<file path="config.mk">
export PLATFORM = asap7
export DESIGN_NAME = clk_div_ctrl
export DESIGN_NICKNAME = d
export VERILOG_FILES = /design/src/rtl/clk_div_ctrl.sv
export SDC_FILE = /design/constraint.sdc
export NUM_CORES = 1
export LEC_CHECK = 0
export BUFFER_PORTS_ARGS = -buffer_cell BUFx4_ASAP7_75t_R
export CAP_MARGIN = 20
export CORE_MARGIN = 1
export CORE_UTILIZATION = 48
export CORNER = WC
export DETAILED_ROUTE_END_ITERATION = 6
export PLACE_DENSITY = 0.7
export SYNTH_ARGS = -nofsm -noshare
export SYNTH_HDL_FRONTEND = slang
export SYNTH_SLANG_ARGS = --single-unit
</file>
<file path="constraint.sdc">
# times in ps, capacitances in fF
create_clock -name clk_i -period 620 [get_ports clk_i]
set_input_delay 31 -clock clk_i [delete_from_list [all_inputs] [get_ports clk_i]]
set_output_delay 31 -clock clk_i [all_outputs]
set_load 5 [all_outputs]
</file>
<file path="src/rtl/clk_div_ctrl.sv">
// clk_div_ctrl: divider-change controller with settle timing; define CLK_DIV_CTRL_CLAMP_EN to clamp zero requests to 1 and flag them on err_o
module clk_div_ctrl #(
    parameter int DIV_WIDTH   = 4,
    parameter int RESET_DIV   = 1,
    parameter int SETTLE_MULT = 2
) (
    input  logic                 clk_i,
    input  logic                 arst_ni,
    input  logic [DIV_WIDTH-1:0] req_div_i,
    input  logic                 req_valid_i,
    output logic                 req_ready_o,
    output logic [DIV_WIDTH-1:0] div_o,
    output logic                 locked_o,
    output logic                 err_o
);
    // One spare bit so SETTLE_MULT*(2**DIV_WIDTH-1) never wraps
    localparam int CW = DIV_WIDTH + $clog2(SETTLE_MULT) + 1;
    localparam int RD1 = RESET_DIV > 0 ? RESET_DIV : 1;
    localparam logic [CW-1:0] CNT0 = CW'(SETTLE_MULT * RD1 - 1);
    localparam logic [CW-1:0] MULT = CW'(SETTLE_MULT);
    typedef enum logic {IDLE, SETTLE} state_t;
    state_t state;
    logic [CW-1:0] cnt, settle_m1;
    logic [DIV_WIDTH-1:0] req_eff, hi;
    always_comb begin
        hi = div_o > req_eff ? div_o : req_eff;
        settle_m1 = MULT * (hi == '0 ? CW'(1) : CW'(hi)) - CW'(1);
    end
    assign req_ready_o = state == IDLE;
    assign locked_o = state == IDLE;
`ifdef CLK_DIV_CTRL_CLAMP_EN
    assign req_eff = req_div_i == '0 ? DIV_WIDTH'(1) : req_div_i;
    always_ff @(posedge clk_i or negedge arst_ni) begin
        if (!arst_ni) err_o <= 1'b0;
        else err_o <= state == IDLE && req_valid_i && req_div_i == '0;
    end
`else
    assign req_eff = req_div_i;
    assign err_o = 1'b0;
`endif
    always_ff @(posedge clk_i or negedge arst_ni) begin
        if (!arst_ni) begin
            state <= SETTLE;
            cnt <= CNT0;
            div_o <= DIV_WIDTH'(RESET_DIV);
        end else if (state == IDLE) begin
            if (req_valid_i && req_eff != div_o) begin
                state <= SETTLE;
                cnt <= settle_m1;
                div_o <= req_eff;
            end
        end else if (cnt == '0) begin
            state <= IDLE;
        end else begin
            cnt <= cnt - CW'(1);
        end
    end
endmodule
</file>
==> results_dict.tcl, run 1 <==
set metrics [dict create \
    routed-wl-m4_um 14 \
    ys_seq_elements 11 \
    drt_iter0_markers 10 \
    gr-usage-m4_pct 0.7377 \
    die_x_um 7.184 \
    drv_slew 0 \
    grt_pass1_vias 928 \
    grt_overflow 0 \
    wirelength_um 232 \
    yosys.cell_types.count 29 \
    path_class "flip-flop to flip-flop" \
    io_buffers 12 \
    cts.sink_count 11 \
    critPathLaunchType "flip-flop" \
    wl_m3_um 122 \
    tightest_slew_ps 118.6 \
    row_count 18 \
    m3_usage_pct 12.99 \
    grt_max_degree 12 \
    grtUsagem2_pct 12.45 \
    worstPathArrival_ps 526 \
    dpl_cell_area_um2 14.94 \
    clock_path_buffers 2 \
    end_kind "flip-flop" \
    fin_skew_ps 4.825 \
    setup_tns_ps 0 \
    yosysSeqAreaShare_pct 32.32 \
    yosys.area.top_type "DFFASRHQNx1" \
    wl_m2_um 82 \
    fp.dieH_um 7.184 \
    grt.busiest_layer "M3" \
    finalHoldViolations 0 \
    finalCritPeriodShare_pct 76.07 \
    place.gp.congestion 0.5280 \
    yosysTopAreaCellShare_pct 32.32 \
    period_needed_ps 471.7 \
    drtPass1Iterations 2 \
    synth_area_um2 12.90 \
    p_per_area_nw_per_um2 8020 \
    die_area_um2 51.61 \
    crit_required_ps 674 \
    synthTopCellsByCount "DFFASRHQNx1 (11), INVx1 (11), AND3x1 (8)" \
    drv_cap 0 \
    wl_per_cell_um 1.478 \
    hp-class "input port to async pin" \
    multiInputGateArea_um2 7.421 \
    ys_warn_count 1 \
    grt_usage_pct 6.108 \
    cp_max_fo 9 \
    postCtsSetupBuffers 0 \
    ctsHtreeMaxLevel 1 \
    io_pins 14 \
    irDropWorstVdd_mv 3.357 \
    register_area_um2 4.170 \
    rsz0062_at_grt "false" \
    cts_root_buf "BUFx2" \
    setup_viol 0 \
    slew_headroom_pct 62.93 \
    synth.avg_cell_area_um2 0.1303 \
    final_area_um2 15.38 \
    synthFlopType "DFFASRHQNx1" \
    drc 0 \
    power_leakage_uw 0.1405 \
    cts_tree "done" \
    n_fill_cell 148 \
    numCtsBuffers 3 \
    grt_first_pass_wirelength_um 399 \
    fmax_ghz 2.120 \
    diodes 0 \
    outcome "complete, no violations" \
    clk_pin_slew_ps 35 \
    nets 129 \
    ant_nets 0 \
    via_per_inst 6.223 \
    core_um2 24.93 \
    async_reset_ff_share_pct 100.0 \
    drive_above_1_share_pct 32.23 \
    yosys-top-cells-area "DFFASRHQNx1 (32%), AND3x1 (5.4%), OA31x2 (5.1%)" \
    dp_hpwl_um 183.1 \
    start_util_pct 51.75 \
    area_growth_pct 19.21 \
    synthCells 99 \
    clock_latency_ps 61 \
    vias 977 \
]
routing by layer:
layer  up-vias  share of wire [%]
M1         375                  -
M2         540                 35
M3          51                 53
M4          11                6.0
M5           0                5.2
M6           0                  0
M7           -                  0
area by class of cell:
| type | count | share of cell area [%] |
|---|---|---|
| clock buffer | 4 | 1.896 |
| inverter | 11 | 3.128 |
| multi-input combinational | 68 | 48.25 |
| sequential | 11 | 27.11 |
| tap | 36 | 6.825 |
| tie | 12 | 3.412 |
| timing repair buffer | 15 | 9.384 |
worst max-delay path, stage by stage (launching register included):
cell and delay [ps]:
DFFASRHQNx1 141, XNOR2x1 54, OR5x1 77, AO21x1 71, OA211x2 79, OR3x1 42
through the flow:
stage               total power (uW)  instances  util (%)  setup slack (ps)  hold WS, ps
floorplan                      103.0        109         -             200.5       -11.84
global placement               111.9        151     59.94             159.5        39.65
detailed placement             112.8        151     59.94             153.7        40.19
CTS                            123.7        157     61.70             147.7        23.86
global route                   128.7        157     61.70             129.4        22.37
finish                         123.4        157     61.70             148.3        23.35
worst paths after layout:
kind / start / end / slack, ps / cells past startpoint
hold / removal: arst_ni / div_o[3]$_DFFE_PN0P_ / 23 / 3
max in group asynchronous: arst_ni / cnt[0]$_DFFE_PN1P_ / 540 / 3
hold reg to reg: cnt[3]$_DFFE_PN0P_ / cnt[3]$_DFFE_PN0P_ / 97 / 1
setup reg to reg: div_o[3]$_DFFE_PN0P_ / cnt[1]$_DFFE_PN0P_ / 148 / 5
min in group clk_i: req_valid_i / div_o[3]$_DFFE_PN0P_ / 26 / 3
setup / recovery: div_o[3]$_DFFE_PN0P_ / cnt[1]$_DFFE_PN0P_ / 148 / 5
what timing repair did:
item                      4_1_cts  5_1_grt
hold buffers                    2        0
hold endpoints to repair       11        0
resized for setup               0        0
power breakdown:
part	switching, uW	internal [uW]
Combinational	36.6	37.0
Sequential	11.6	27.1
Clock	5.81	5.08
Total	54.0	69.2
logic make-up after synthesis:
kind of cell | Yosys count | share of synthesized area (%)
xor gates and xnor gates | 3 | 3.955
and+or+nand+nor | 34 | 24.07
buffers and inverters | 18 | 9.492
other | 2 | 0.6780
DFF | 11 | 32.32
AOI/OAI and AO/OA | 31 | 29.49
flip-flops by register name, summed over array words and instances (netlist names):
register	flops
cnt	6
div_o	4
state	1
cells in the final DEF (no fill, tap or decap), types with 5 or more instances in the layout:
| cell | n |
|---|---|
| BUFx4 | 12 |
| INVx1 | 11 |
| DFFASRHQNx1 | 11 |
| TIEHIx1 | 11 |
| AND3x1 | 8 |
| AO21x1 | 7 |
| BUFx2 | 7 |
| NAND2x1 | 6 |
| AND2x2 | 5 |
| AOI21x1 | 5 |
Note: power is estimated with default switching activity, not from simulation.
==> run 2: changes to the inputs <==
==> constraint.sdc (replaced) <==
# times in ps, capacitances in fF
create_clock -name clk_i -period 434 [get_ports clk_i]
set_input_delay 21.7 -clock clk_i [delete_from_list [all_inputs] [get_ports clk_i]]
set_output_delay 21.7 -clock clk_i [all_outputs]
set_load 5 [all_outputs]
==> run 2 against run 1 <==
Net effect: hold slack worse by 6.9 ps; setup slack worse by 130 ps; critical path type unchanged; largest power group unchanged; first-iteration DRC count is 40% lower; largest cell class unchanged; clock power is 39% higher; global-route usage is 0.067 points higher.
==> results_dict.tcl, run 2 (synthesized netlist as in run 1, its figures left out) <==
set metrics [dict create \
    outcome "complete, no violations" \
    numCtsBuffers 3 \
    cp_slowest_cell "DFFASRHQNx1" \
    fp.dieH_um 7.184 \
    regMostFlops "cnt" \
    setup_tns_ps 0 \
    worstPathArrival_ps 442 \
    period_needed_ps 410.9 \
    finalCritPeriodShare_pct 94.68 \
    p_switching_uw 79.15 \
    grt_first_pass_wirelength_um 403 \
    grt.busiest_layer "M3" \
    tightest_slew_ps 90.38 \
    fmax_ghz 2.434 \
    holdWs_ps 16.41 \
    p_seq_share_pct 26.4 \
    ant_nets 0 \
    grt_overflow 0 \
    cp_common_cell "AO21x1" \
    wirelength_um 238 \
    wl_per_cell_um 1.442 \
    largest_register_ffs 6 \
    cp_max_fo 7 \
    drv_slew 0 \
    clock_path_buffers 2 \
    cp_slowest_stage_delay_ps 111 \
    comb_power_share_pct 65.4 \
    row_count 18 \
    end_kind "flip-flop" \
    power_leakage_uw 0.1508 \
    clock_latency_ps 59 \
    path_delay_family "flip-flops" \
    die_x_um 7.184 \
    io_buffers 12 \
    irDropWorstVdd_mv 4.529 \
    grt_usage_pct 6.176 \
    fin_skew_ps 4.197 \
    rsz0062_at_grt "false" \
    cts_tree "done" \
    drt_iter0_markers 6 \
    grtUsagem2_pct 11.59 \
    p_per_area_nw_per_um2 11570 \
    grt_pass1_vias 957 \
    drive_above_1_share_pct 36.43 \
    path_class "flip-flop to flip-flop" \
    slew_headroom_pct 71.76 \
    core_um2 24.93 \
    p_sw_share_pct 42.66 \
    drv_cap 0 \
    final_cell_mix "BUFx2 (14), BUFx4 (12), INVx1 (11), DFFASRHQNx1 (11), TIEHIx1 (11)" \
    ctsHtreeMaxLevel 1 \
    cp_num_buf_inv 1 \
    layout_commonest_cell "BUFx2" \
    via_per_inst 5.770 \
    reg_top3 "cnt: 6 flops, div_o: 4 flops, state: 1 flops" \
    cts_resized 0 \
    crit_required_ps 465 \
    io_pins 14 \
    start_util_pct 51.75 \
    dp_hpwl_um 188.9 \
    path_cells "XNOR2x1 > OR5x1 > AO21x1 > BUFx2 > AOI21x1 > AO21x1" \
    nets 137 \
    cts.sink_count 11 \
    drtPass1Iterations 4 \
    grt_max_degree 12 \
    gr-usage-m4_pct 1.475 \
    setup_viol 0 \
    m3_usage_pct 14.18 \
    area_growth_pct 24.30 \
    vias 952 \
    hp-class "input port to async pin" \
    power.internal_uw 106.2 \
    drc 0 \
    place.gp.congestion 0.5252 \
    die_area_um2 51.61 \
    clkPwrFrac_pct 8.2 \
    diodes 0 \
    finalHoldViolations 0 \
    critPathLaunchType "flip-flop" \
    clk_pin_slew_ps 33 \
    cts_root_buf "BUFx2" \
]
run 2: cell type report:
cell class / instances / area (um^2)
clock buffers: 4 / 0.2916
inverters: 11 / 0.4811
tie cells: 12 / 0.5249
multi-input cells: 68 / 7.421
well taps: 36 / 1.050
repair buffers: 23 / 2.100
flip-flops and latches: 11 / 4.170
fillers: 135 / 8.894
run 2: repair_timing:
item | CTS | global route
setup buffers | 0 | 0
hold endpoints to repair | 11 | 0
hold buffers | 2 | 0
run 2: path summary, 6_finish.rpt:
path / start / end / slack [ps] / cells after the start
max: div_o[3]$_DFFE_PN0P_ / cnt[4]$_DFFE_PN0P_ / 23 / 6
min: arst_ni / div_o[3]$_DFFE_PN0P_ / 16 / 3
max reg2reg: div_o[3]$_DFFE_PN0P_ / cnt[4]$_DFFE_PN0P_ / 23 / 6
min reg2reg: cnt[3]$_DFFE_PN0P_ / cnt[3]$_DFFE_PN0P_ / 96 / 1
max in group asynchronous: arst_ni / state$_DFF_PN1_ / 362 / 3
min in group clk_i: req_valid_i / div_o[1]$_DFFE_PN0P_ / 17 / 3
run 2: worst reg2reg max path, delay by kind of cell, from the launching register on:
| kind | cells | stage delay, ps |
|---|---|---|
| DFF | 1 | 111 |
| and+or+nand+nor | 1 | 76 |
| AOI/OAI and AO/OA | 3 | 103 |
| buffers and inverters | 1 | 47 |
| xor gates and xnor gates | 1 | 46 |
run 2: per-stage QoR:
stage	cell area, um^2	worst slack, ps	utilization (%)	total power (uW)	std cells
2_1_floorplan	13.34	14.54	-	147.0	109
3_3_place_gp	15.60	34.62	62.57	169.9	159
3_5_place_dp	15.60	29.51	62.57	170.9	159
4_1_cts	16.04	26.10	64.33	186.3	165
5_1_grt	16.04	11.71	64.33	193.3	165
6_report	16.04	23.10	64.33	185.5	165
run 2: power groups by stage:
| stage | clock network (uW) | registers [uW] | logic, uW |
|---|---|---|---|
| global placement | 0 | 49.5 | 120 |
| finish | 15.2 | 49.0 | 121 |
| CTS | 15.4 | 49.1 | 122 |
| detailed placement | 0 | 49.7 | 121 |
| global route | 16.3 | 50.0 | 127 |
| floorplan | 0 | 52.7 | 94.3 |
run 2: routing by layer:
metal	wire, um	vias to the layer above
M1	-	391
M5	9	0
M6	0	0
M2	86	507
M3	127	45
M4	15	9
M7	0	-
==> run 3: changes to the inputs <==
--- a/config.mk
+++ b/config.mk
@@ -5,6 +5,7 @@
 export SDC_FILE = /design/constraint.sdc
 export NUM_CORES = 1
 export LEC_CHECK = 0
+export ABC_CLOCK_PERIOD_IN_PS = 434
 export BUFFER_PORTS_ARGS = -buffer_cell BUFx4_ASAP7_75t_R
 export CAP_MARGIN = 20
 export CORE_MARGIN = 1
@@ -12,6 +13,7 @@
 export CORNER = WC
 export DETAILED_ROUTE_END_ITERATION = 6
 export PLACE_DENSITY = 0.7
+export REMOVE_ABC_BUFFERS = 1
 export SYNTH_ARGS = -nofsm -noshare
 export SYNTH_HDL_FRONTEND = slang
 export SYNTH_SLANG_ARGS = --single-unit
==> run 3 against run 2 <==
Net effect: via count rose by 7.4%; maximum frequency fell by 1.6%; clock-buffer cell count did not move; sequential share of layout area down 0.12 points; setup slack lost 6.8 ps; die area stayed put; clock power about the same; flip-flop and latch count did not move; hold slack worse by 1.5 ps; final cell count up 0.61%; total power grew 0.58%; first-iteration DRC count did not move; largest power group unchanged; highest routed layer unchanged.
==> results_dict.tcl, run 3 (synthesized netlist as in run 1, its figures left out) <==
set metrics [dict create \
    io_buffers 12 \
    via_per_inst 6.157 \
    vias 1022 \
    cts.sink_count 11 \
    die_area_um2 51.61 \
    fin_ws_ps 16.30 \
    tightest_slew_ps 83.32 \
    wl_m3_um 125 \
    period_needed_ps 417.7 \
    place.gp.congestion 0.5124 \
    finalCritPeriodShare_pct 96.24 \
    irDropWorstVdd_mv 4.344 \
    ctsHtreeMaxLevel 1 \
    drive_above_1_share_pct 36.92 \
    dp_slack_ps 19.45 \
    ant_nets 0 \
    cp_num_buf_inv 1 \
    worstPathArrival_ps 450 \
    p_per_area_nw_per_um2 11580 \
    drt_iter0_markers 6 \
    clock_latency_ps 59 \
    cp_max_fo 8 \
    wl_per_cell_um 1.410 \
    reg2reg_depth 6 \
    grt_first_pass_wirelength_um 401 \
    slew_headroom_pct 73.96 \
    area_growth_pct 24.86 \
    fin_skew_ps 4.416 \
    fmax_ghz 2.394 \
    io_pins 14 \
    largest_register_ffs 6 \
    core_um2 24.93 \
    hp-class "input port to async pin" \
    outcome "complete, no violations" \
    setup_viol 0 \
    drc 0 \
    nets 138 \
    power.internal_uw 107.1 \
    cp_common_cell "OA31x2" \
    diodes 0 \
    p_switching_uw 79.35 \
    drtPass1Iterations 2 \
    row_count 18 \
    cp_slowest_cell "DFFASRHQNx1" \
    cts_root_buf "BUFx2" \
    start_util_pct 51.75 \
    cts_tree "done" \
    crit_required_ps 467 \
    grt_pass1_vias 1013 \
    reg2reg_setup_slack_ps 16 \
    grt_usage_pct 6.206 \
    r2r-start "div_o[3]$_DFFE_PN0P_" \
    numCtsBuffers 3 \
    path_class "flip-flop to flip-flop" \
    p_seq_share_pct 25.3 \
    reg_top3 "cnt: 6 flops, div_o: 4 flops, state: 1 flops" \
    clk_pin_slew_ps 34 \
    critPathLaunchType "flip-flop" \
    fp.dieH_um 7.184 \
    drv_cap 0 \
    rsz0062_at_grt "false" \
    clock_path_buffers 2 \
    wirelength_um 234 \
    clkPwrFrac_pct 8.1 \
    path_delay_family "compound AO/OA/AOI/OAI gates" \
    final_cell_mix "BUFx2 (15), BUFx4 (12), INVx1 (11), DFFASRHQNx1 (11), TIEHIx1 (11)" \
    postCtsSetupBuffers 0 \
    power_leakage_uw 0.1520 \
    path_cells "BUFx2 > OA31x2 > OR2x2 > OA211x2 > AOI211x1 > OA31x2" \
    regMostFlops "cnt" \
    comb_power_share_pct 66.5 \
    highest_layer "M5" \
    grt_overflow 0 \
    n_fill_cell 145 \
    routed-wl-m4_um 18 \
    r2r-end "cnt[2]$_DFFE_PN0P_" \
    finalHoldViolations 0 \
    dp_hpwl_um 188.5 \
    end_kind "flip-flop" \
    p_sw_share_pct 42.52 \
    grt_max_degree 12 \
    cp_slowest_stage_delay_ps 105 \
    holdWs_ps 14.89 \
    die_x_um 7.184 \
    layout_commonest_cell "BUFx2" \
    wl_m2_um 79 \
    drv_slew 0 \
]
## run 3: cell count changes in the layout (fill, tap and decap cells not counted)
cell,delta
BUFx2,+1
## run 3: metrics by stage
step	setup TNS [ps]	utilization [%]	power, uW	instances	cell area [um^2]
2_1_floorplan	-90.76	-	140.2	102	12.60
3_3_place_gp	0	62.87	170.4	160	15.67
3_5_place_dp	0	62.87	171.5	160	15.67
4_1_cts	0	64.62	187.1	166	16.11
5_1_grt	0	64.62	193.9	166	16.11
6_report	0	64.62	186.6	166	16.11
## run 3: what timing repair did
action / 4_1_cts / 5_1_grt
endpoints found under the hold margin: 11 / 0
hold buffers: 2 / 0
resized for setup: 0 / 0
## run 3: final cells by class
type                    instances  area (um^2)  share of cell area [%]
clock buffers                   4       0.2916                   1.810
inverters                      11       0.4811                   2.986
multi-input cells              68        7.421                   46.06
flip-flops and latches         11        4.170                   25.88
well taps                      36        1.050                   6.516
tie cells                      12       0.5249                   3.258
repair buffers                 24        2.172                   13.48
## run 3: how the worst max path moves through the flow
stage                               startpoint                  to  slack, ps  depth (start not counted)
after detailed placement  div_o[3]$_DFFE_PN0P_  cnt[2]$_DFFE_PN0P_         19                          6
after global routing      div_o[1]$_DFFE_PN0P_  cnt[3]$_DFFE_PN0P_          7                          6
final                     div_o[3]$_DFFE_PN0P_  cnt[2]$_DFFE_PN0P_         16                          6
after floorplan                state$_DFF_PN1_  cnt[2]$_DFFE_PN0P_        -42                          4
after CTS                 div_o[3]$_DFFE_PN0P_  cnt[2]$_DFFE_PN0P_         16                          6
after global placement    div_o[3]$_DFFE_PN0P_  cnt[2]$_DFFE_PN0P_         22                          6
## run 3: routing by layer
layer / up-vias / track usage, %
M5: 0 / 2.931
M7: - / 0
M1: 393 / -
M2: 581 / 10.94
M6: 0 / 0
M3: 39 / 13.55
M4: 9 / 2.787
## run 3: power by group through the flow
stage | Combinational (uW) | Sequential, uW | Clock (uW)
after floorplan | 82.4 | 57.8 | 0
after global placement | 123 | 47.7 | 0
after detailed placement | 124 | 47.9 | 0
after CTS | 124 | 47.4 | 15.5
after global routing | 129 | 48.1 | 16.4
final | 124 | 47.3 | 15.2
## run 3: worst reg2reg max path: cells and delay by family, from the launching register on
kind            cells  stage delay (ps)
compound gates      4              185
flops               1              105
buf+inv             1               55
simple gates        1               47
